File: src/rtl/cp_sync_tx.sv
// Synchronous-to-micropipeline transmitter: buffers valid/ready words in a small FIFO
// and issues each one as a two-phase bundled-data transfer (req toggle, ack toggle).
module cp_sync_tx #(
    parameter int WIDTH     = 3,
    parameter int DEPTH     = 4,
    parameter int SETUP_CYC = 1
) (
    input  logic                     clk,
    input  logic                     rst,
    input  logic                     in_valid,
    output logic                     in_ready,
    input  logic [WIDTH-1:0]         in_data,
    output logic                     req_out,
    output logic [WIDTH-1:0]         data_out,
    input  logic                     ack_in,
    output logic                     busy,
    output logic [$clog2(DEPTH):0]   count,
    output logic                     err
);

    localparam int AW  = $clog2(DEPTH);
    localparam int CW  = AW + 1;
    localparam int SCW = (SETUP_CYC > 1) ? $clog2(SETUP_CYC) : 1;
    localparam logic [SCW-1:0] SETUP_LAST = SCW'(SETUP_CYC - 1);
    localparam logic [CW-1:0]  FULL       = CW'(DEPTH);

    typedef enum logic [1:0] {IDLE, SETUP, WAIT_ACK} state_t;

    state_t             state_reg;
    logic [WIDTH-1:0]   mem [DEPTH];
    logic [AW-1:0]      wr_ptr_reg;
    logic [AW-1:0]      rd_ptr_reg;
    logic [CW-1:0]      count_reg;
    logic [SCW-1:0]     setup_cnt_reg;
    logic               ack_s1;
    logic               ack_s2;
    logic               ack_prev;
    logic               req_reg;
    logic               err_reg;
    logic [WIDTH-1:0]   data_reg;
    logic               push;
    logic               pop;

    assign in_ready = (count_reg != FULL);
    assign push     = in_valid && in_ready;
    // The only pop point is the IDLE->SETUP load, so at most one word is in flight.
    assign pop      = (state_reg == IDLE) && (count_reg != '0);

    assign req_out  = req_reg;
    assign data_out = data_reg;
    assign count    = count_reg;
    assign err      = err_reg;
    assign busy     = (state_reg != IDLE) || (count_reg != '0);

    // Storage has no reset: flushing the pointers discards the contents.
    always_ff @(posedge clk) begin
        if (push) begin
            mem[wr_ptr_reg] <= in_data;
        end
    end

    always_ff @(posedge clk or negedge rst) begin
        if (!rst) begin
            wr_ptr_reg <= '0;
            rd_ptr_reg <= '0;
            count_reg  <= '0;
        end else begin
            if (push) begin
                wr_ptr_reg <= wr_ptr_reg + AW'(1);
            end
            if (pop) begin
                rd_ptr_reg <= rd_ptr_reg + AW'(1);
            end
            case ({push, pop})
                2'b10:   count_reg <= count_reg + CW'(1);
                2'b01:   count_reg <= count_reg - CW'(1);
                default: count_reg <= count_reg;
            endcase
        end
    end

    // ack_in comes from the self-timed side, so it is resynchronised before use.
    always_ff @(posedge clk or negedge rst) begin
        if (!rst) begin
            ack_s1   <= 1'b0;
            ack_s2   <= 1'b0;
            ack_prev <= 1'b0;
        end else begin
            ack_s1   <= ack_in;
            ack_s2   <= ack_s1;
            ack_prev <= ack_s2;
        end
    end

    always_ff @(posedge clk or negedge rst) begin
        if (!rst) begin
            state_reg     <= IDLE;
            req_reg       <= 1'b0;
            data_reg      <= '0;
            setup_cnt_reg <= '0;
            err_reg       <= 1'b0;
        end else begin
            // An ack edge outside WAIT_ACK is spurious or duplicated; flag it, never act on it.
            if ((ack_s2 != ack_prev) && (state_reg != WAIT_ACK)) begin
                err_reg <= 1'b1;
            end
            case (state_reg)
                IDLE: begin
                    if (count_reg != '0) begin
                        data_reg      <= mem[rd_ptr_reg];
                        setup_cnt_reg <= '0;
                        state_reg     <= SETUP;
                    end
                end
                SETUP: begin
                    setup_cnt_reg <= setup_cnt_reg + SCW'(1);
                    if (setup_cnt_reg == SETUP_LAST) begin
                        req_reg   <= ~req_reg;
                        state_reg <= WAIT_ACK;
                    end
                end
                WAIT_ACK: begin
                    if (ack_s2 == req_reg) begin
                        state_reg <= IDLE;
                    end
                end
                default: state_reg <= IDLE;
            endcase
        end
    end

endmodule
File: config.mk
export PLATFORM = asap7
export DESIGN_NAME = cp_sync_tx
export DESIGN_NICKNAME = d
export VERILOG_FILES = /design/src/rtl/cp_sync_tx.sv
export SDC_FILE = /design/constraint.sdc
export NUM_CORES = 1
export LEC_CHECK = 0
export BUFFER_PORTS_ARGS = -buffer_cell BUFx2_ASAP7_75t_R
export CAP_MARGIN = 40
export CORE_UTILIZATION = 60
export CORNER = WC
export DETAILED_ROUTE_END_ITERATION = 16
export GPL_ROUTABILITY_DRIVEN = 0
export PLACE_DENSITY = 0.79
export SKIP_LAST_GASP = 1
export SYNTH_ARGS = -nofsm -noshare
export SYNTH_HDL_FRONTEND = slang
export SYNTH_SLANG_ARGS = --single-unit
export TNS_END_PERCENT = 100
File: constraint.sdc
# times in ps, capacitances in fF
create_clock -name clk -period 460 [get_ports clk]
set_input_delay 46 -clock clk [delete_from_list [all_inputs] [get_ports clk]]
set_output_delay 46 -clock clk [all_outputs]
set_load 2 [all_outputs]
======== Word level (Yosys, flattened, before mapping) ========
Memories as Yosys holds them, arrays and structs flattened. A register that Yosys moved wholly into a read port is not among the register bits.
Cells that the tools add are included.
storage, ports and cells
  bits in registers ....................... 15
  bits in writable memories ............... 12
  output and inout bits ................... 10
  memories kept ........................... 1
operators by class
  $add $sub $neg .......................... 5
  equality and inequality tests ........... 11
  mux-type cells .......................... 9
  bitwise logic cells ..................... 2
  reductions and logical operators ........ 14
memory list
  name  words  width  read ports  clocked after Yosys merged registers in  write ports  line  RTL
  mem   4      3      1           1                                        1            30    logic [WIDTH-1:0] mem [DEPTH];
operator list
  kind                                              count
  2-to-1 mux 2 bit                                  3
  != test 2 bit, second input constant              3
  case mux 2 bit (3 select lines)                   1
  case mux 3 bit (2 select lines)                   1
  AND reduction 2 bit                               3
  nonzero test 2 bit                                3
  adder 2 x 1 -> 2 bit, second input constant       2
  == test 2 x 1 -> 1 bit, second input constant     2
  == test 2 bit, second input constant              2
  adder 3 x 1 -> 3 bit, second input constant       1
  logical AND 1 bit                                 3
  2-to-1 mux 1 bit                                  3
  != test 3 bit, second input constant              1
  AND reduction 3 bit                               1
  nonzero test 3 bit                                1
  subtractor 3 x 1 -> 3 bit, second input constant  1
  logical NOT 2 bit                                 1
  != test 2 x 1 -> 1 bit, second input constant     1
  NOT 1 bit                                         2
  case mux 1 bit (2 select lines)                   1
  adder 1 bit, second input constant                1
  == test 1 bit                                     1
  logical NOT 1 bit                                 1
  logical OR 1 bit                                  1
  != test 1 bit                                     1

======== Longest topological paths before layout ========
Gate-level depths: netlist of run 1.
  depth in word-level cells ............... 4
  gate-level depth with buffers ........... 6
  mapped depth without buffers ............ 4

======== Least setup slack after synthesis of run 1 ========
No wires, ideal clock.
  kind .................................... register to register
  start point ............................. reg count_reg[0], in the netlist count[0]
  end point ............................... mem mem[2][0]
  setup time .............................. 28.2 ps
  data arrival time ....................... 302.4 ps
  required time ........................... 431.8 ps
  setup slack ............................. 129.4 ps
  stages on the path, launching flop included .. 5
  buffers on the path ..................... 0
  clock period less this slack ............ 330.6 ps
  path through ............................ DFFASRHQNx1 -> NAND2x1 -> OA21x2 -> AND3x1 -> OA21x2
between the ends
  word-level cells in the longest chain between the ends .. 4
RTL lines
  element                                 line  RTL
  start: declaration                      33    logic [CW-1:0] count_reg;
  start signal: assignment                75    2'b10: count_reg <= count_reg + CW'(1);
  start signal: assignment                76    2'b01: count_reg <= count_reg - CW'(1);
  start signal: assignment                77    default: count_reg <= count_reg;
  != test 3 bit                           44    assign in_ready = (count_reg != FULL);
  logical AND 1 bit                       45    assign push = in_valid && in_ready;
  2-to-1 mux 1 bit                        57    if (push) begin
  2-to-1 mux 1 bit (implied by the code)  58    mem[wr_ptr_reg] <= in_data;
  end: declaration                        30
No other way between the ends.

======== Worst setup path after layout of run 1 ========
  start point ............................. reg count_reg[0], in the netlist count[0]
  end point ............................... out in_ready
between the ends
  word-level cells in the longest chain between the ends .. 1
RTL lines
  element           line  RTL
  != test 3 bit     44
  end: declaration  11    output logic in_ready,
No other way between the ends.

==> flow_summary.json, run 1 <==
{
  "outcome": "complete, no violations",
  "cts_hold_buffers": 3,
  "clk_pin_slew_ps": 43,
  "p_switching_uw": 113.8,
  "yosys.cell_types.count": 25,
  "synth_top_area_share_pct": 32.25,
  "clock_latency_ps": 74,
  "drt_iter0_drc": 35,
  "dr.pass1.iters": 2,
  "grtUsageTotal_pct": 7.459,
  "drv_slew": 0,
  "critPathCaptureType": "output pin",
  "netlist_instances": 152,
  "worstPathMaxFanout": 7,
  "p_sw_share_pct": 35.88,
  "start_kind": "flop",
  "synth.avg_cell_area_um2": 0.1392,
  "syn-cell-area_um2": 21.16,
  "setup_violations": 0,
  "cts_tree": "built",
  "grt_pass1_wl_um": 570,
  "fp.dieW_um": 7.937,
  "pwr-share-seq_pct": 42.2,
  "wl_um": 337,
  "start_util_pct": 63.39,
  "postLayoutCellArea_um2": 24.70,
  "ys.warnings.count": 1,
  "vias": 1383,
  "r2r_start": "count[0]",
  "critPathArrivalTime_ps": 362,
  "fp.dieH_um": 7.937,
  "leakage_nw": 223.9,
  "hold_slack_ps": 0.9726,
  "io_buffers": 16,
  "final_core_util_pct": 74.01,
  "grt_max_degree": 19,
  "hold_violations": 0,
  "rows": 21,
  "ir_worst_vdd_uv": 8522,
  "cts_htree_levels": 2,
  "rrSetupSlack_ps": 96,
  "max_freq_mhz": 2453,
  "synthTopCellsByArea": "DFFASRHQNx1 32%, DFFHQNx1 17%, OA21x2 6.3%, NAND2x1 5.4%, INVx1 5.0%",
  "cts.path.max_buffers": 2,
  "wirelength_m2_um": 123,
  "io_pins": 17,
  "yosysTopAreaCell": "DFFASRHQNx1",
  "p_int_uw": 203.1,
  "place_area_um2": 23.85,
  "critPathKind": "reg2out",
  "reg2reg_to": "mem[2][0]",
  "dp_hpwl_um": 263.6,
  "via_per_inst": 5.910,
  "synth_seq_area_share_pct": 48.79,
  "layout-drive-gt1-share_pct": 35.42,
  "cts_buffers": 5,
  "fin_tns_setup_ps": 0,
  "grt_overflow": 0,
  "synth_seq_cells": 30,
  "dr_wl_m4_um": 29,
  "post_cts_resized": 0,
  "r2r_cells": 4,
  "power_density_nw_per_um2": 12840,
  "fin_crit_sh_pct": 88.61,
  "crit_required_ps": 414,
  "pwr-share-clk_pct": 10.8,
  "nets": 198,
  "fin_crit_ps": 407.6,
  "postCtsSetupBuffers": 0,
  "cts_root_buf": "BUFx2",
  "skew_ps": 6.556,
  "largest_reg_flops": 12,
  "detail-route-antenna-nets": 0,
  "min_path_type": "in2async",
  "drc": 0,
  "syn_to_final_growth_pct": 16.74,
  "grt_setup_unrepaired": "no",
  "slew-limit-headroom_pct": 43.77,
  "placedCellCount": 223,
  "wl_m3_um": 173,
  "comb_power_share_pct": 47.0,
  "worst_pin_slew_ps": 179.9,
  "clock_sinks": 30,
  "antennaDiodeCount": 0,
  "core_um2": 33.37,
  "maxCapViolations": 0,
  "wl_per_cell_um": 1.440,
  "grt_pass1_vias": 1307,
  "die-area_um2": 63.00,
  "stdcell_count": 234
}
==> layout by cell type (no fill, tap or decap), drive strengths merged <==
| cell type | count |
|---|---|
| XNOR2 | 6 |
| OA211 | 7 |
| NOR2 | 7 |
| AO21 | 12 |
| OR5 | 1 |
| NAND2 | 13 |
| OR2 | 2 |
| BUF | 27 |
| OR3 | 4 |
| DFFASRHQN | 18 |
| OAI21 | 3 |
| AND2 | 6 |
| DFFHQN | 12 |
| XOR2 | 2 |
| AND3 | 10 |
| OA21 | 13 |
| TIEHI | 18 |
| INV | 27 |
| OR4 | 4 |
==> power groups by stage <==
stage / sequential [mW] / combinational [mW] / clock (mW)
global route: 0.136 / 0.156 / 0.0366
CTS: 0.134 / 0.149 / 0.0348
floorplan: 0.129 / 0.137 / 0
finish: 0.134 / 0.149 / 0.0343
detailed placement: 0.136 / 0.148 / 0
global placement: 0.135 / 0.145 / 0
==> area by class of cell <==
cell class / instances / area (um2)
inverters: 26 / 1.166
fillers: 184 / 8.675
repair buffers: 20 / 1.458
well taps: 42 / 1.225
clock inverters: 1 / 0.07290
flip-flops and latches: 30 / 10.32
multi-input cells: 90 / 9.113
tie cells: 18 / 0.7873
clock buffers: 7 / 0.5540
==> stage by stage <==
stage          setup WS (ps)  total power, mW
2_1_floorplan          129.4           0.2658
3_3_place_gp           108.6           0.2806
5_1_grt                41.68           0.3287
6_report               52.38           0.3171
4_1_cts                53.91           0.3181
3_5_place_dp           101.9           0.2843
==> cell usage after synthesis, drive strengths merged <==
cell type / number
XOR2: 2
TIEHI: 1
OR4: 4
OR2: 2
OR5: 1
AO21: 12
INV: 26
OR3: 4
OA211: 7
OA21: 13
NAND2: 13
AND2: 6
DFFASRHQN: 18
DFFHQN: 12
NOR2: 7
OAI21: 3
XNOR2: 6
BUF: 5
AND3: 10
==> cell families (layout without fill, tap and decap cells) <==
group / Yosys count / in the layout / share of synthesized area [%]
other: 1 / 18 / 0.2068
buffers and inverters: 31 / 54 / 7.926
AO/OA/AOI/OAI: 35 / 35 / 16.82
AND/OR/NAND/NOR: 47 / 47 / 20.12
XOR/XNOR: 8 / 8 / 6.134
flip-flops: 30 / 30 / 48.79
==> worst max-delay path: stages (launching register included) <==
cell,delay (ps)
DFFASRHQNx1,137
NAND2x1,63
OR2x4,56
BUFx2,32
==> worst max-delay path by stage <==
stage,to,start
2_1_floorplan,mem[2][0],count[0]
3_3_place_gp,count[0],count[2]
3_5_place_dp,count[0],count[2]
4_1_cts,in_ready,count[0]
5_1_grt,in_ready,count[0]
6_report,in_ready,count[0]
==> layer usage <==
| metal | track usage, % | part of all wire (%) | vias to the layer above |
|---|---|---|---|
| M3 | 15.54 | 51 | 84 |
| M5 | 2.643 | 3.0 | 0 |
| M4 | 2.617 | 8.6 | 14 |
| M6 | 0 | 0 | 0 |
| M2 | 15.72 | 36 | 736 |
| M1 | - | - | 549 |
| M7 | 0 | 0 | - |
(Power assumes the default switching activity.)
==> inputs of run 2 (changes only) <==
- CORE_ASPECT_RATIO: unset -> 1.25
==> run 2 against run 1 <==
Effect of this change: sequential power barely moved; total power rose by 2.2%; first-iteration DRC count shrank 31%; critical path depth did not move; sequential cell count stayed put; worst setup slack better by 6.1 ps; wire length down 4.7%; global-route usage shrank 0.67 points; via count shrank 2.1%; critical endpoint unchanged.
==> flow_summary.json, run 2 (same netlist as run 1, synthesis figures left out) <==
{
  "drc": 0,
  "io_buffers": 16,
  "setup_violations": 0,
  "clk_pin_slew_ps": 43,
  "fp.dieH_um": 8.639,
  "dr.pass1.iters": 3,
  "fin_tns_setup_ps": 0,
  "worstPathMaxFanout": 7,
  "postCtsSetupBuffers": 0,
  "stdcell_count": 240,
  "detail-route-antenna-nets": 0,
  "core_um2": 33.94,
  "critPathKind": "reg2out",
  "wl_m3_um": 164,
  "n_fill_cell": 186,
  "grt_max_degree": 19,
  "io_pins": 17,
  "nets": 198,
  "maxCapViolations": 0,
  "hold_slack_ps": 2.186,
  "via_per_inst": 5.642,
  "leakage_nw": 228.5,
  "rows": 24,
  "wirelength_m2_um": 118,
  "post_cts_resized": 0,
  "placedCellCount": 229,
  "worst_pin_slew_ps": 188.6,
  "start_kind": "flop",
  "grtUsageTotal_pct": 6.785,
  "final_cell_mix": "25 x BUFx2, 24 x INVx1, 18 x DFFASRHQNx1, 18 x TIEHIx1",
  "cts_root_buf": "BUFx2",
  "min_path_type": "in2async",
  "drt_iter0_drc": 24,
  "grt_pass1_wl_um": 542,
  "dr_wl_m4_um": 25,
  "cts.path.max_buffers": 2,
  "power_density_nw_per_um2": 12920,
  "cts_htree_levels": 2,
  "die-area_um2": 63.16,
  "hold_violations": 0,
  "final_common_cell": "BUFx2",
  "max_freq_mhz": 2491,
  "wl_per_cell_um": 1.338,
  "grt_setup_unrepaired": "no",
  "antennaDiodeCount": 0,
  "place_area_um2": 24.03,
  "syn_to_final_growth_pct": 18.54,
  "largest_reg_flops": 12,
  "fin_crit_sh_pct": 87.28,
  "slew-limit-headroom_pct": 41.07,
  "grt_pass1_vias": 1236,
  "clock_sinks": 30,
  "dp_hpwl_um": 252,
  "cts_tree": "built",
  "start_util_pct": 62.33,
  "ir_worst_vdd_uv": 5113,
  "drv_slew": 0,
  "crit_required_ps": 414,
  "fin_crit_ps": 401.5,
  "cts_buffers": 5,
  "critPathArrivalTime_ps": 355,
  "skew_ps": 6.846,
  "fp.dieW_um": 7.311,
  "postLayoutCellArea_um2": 25.08,
  "grt_overflow": 0,
  "critPathCaptureType": "output pin",
  "outcome": "complete, no violations",
  "layout-drive-gt1-share_pct": 35.42,
  "clock_latency_ps": 73,
  "wl_um": 321,
  "vias": 1354,
  "finalPower_uw": 324.1
}
[run 2: changes by cell type in the layout (fill, tap and decap cells not counted)]
cell	delta
BUFx2	-1
BUFx8	+2
INVx3	-1
[run 2: cell type report]
cell class	instances	area, um2	area share, %
repair buffers	20	1.458	5.814
inverters	26	1.166	4.651
multi-input cells	90	9.113	36.34
flip-flops and latches	30	10.32	41.16
tie cells	18	0.7873	3.140
clock buffers	8	0.8311	3.314
well taps	48	1.400	5.581
[run 2: final timing paths]
check	start	endpoint	slack (ps)	cells after the start
min reg2reg	ack_s1	ack_s2	67	1
max in group asynchronous	rst	ack_prev	419	2
min in group clk	in_data[0]	mem[3][0]	9	2
max	count[0]	in_ready	59	3
min	rst	count[0]	2	2
max reg2reg	count[2]	count[0]	103	4
[run 2: repair_timing]
action	in CTS	in global routing
setup endpoints to repair	0	0
hold buffers	3	0
hold endpoints to repair	19	0
[run 2: worst max-delay path, cell delays in order, from the launching register on]
cell and delay (ps):
DFFASRHQNx1 134, NAND2x1 62, OR2x4 55, BUFx2 32
[run 2: stage by stage]
step	utilization (%)	worst slack, ps
final	73.88	58.52
after global routing	73.88	43.54
after CTS	73.88	57.63
after detailed placement	70.79	101.7
after global placement	70.79	110.0
after floorplan	-	129.4
[run 2: power by group]
group	switching [mW]	total, mW	internal (mW)
registers	0.0288	0.134	0.105
clock network	0.0192	0.0423	0.0231
logic	0.0637	0.148	0.0841
[run 2: routing by layer]
metal	global-route usage (%)	vias to the layer above	part of all wire [%]
M7	0	-	0
M6	0	0	0
M5	2.480	0	3.7
M4	2.947	13	7.8
M3	13.61	61	51
M2	14.17	731	37
M1	-	549	-
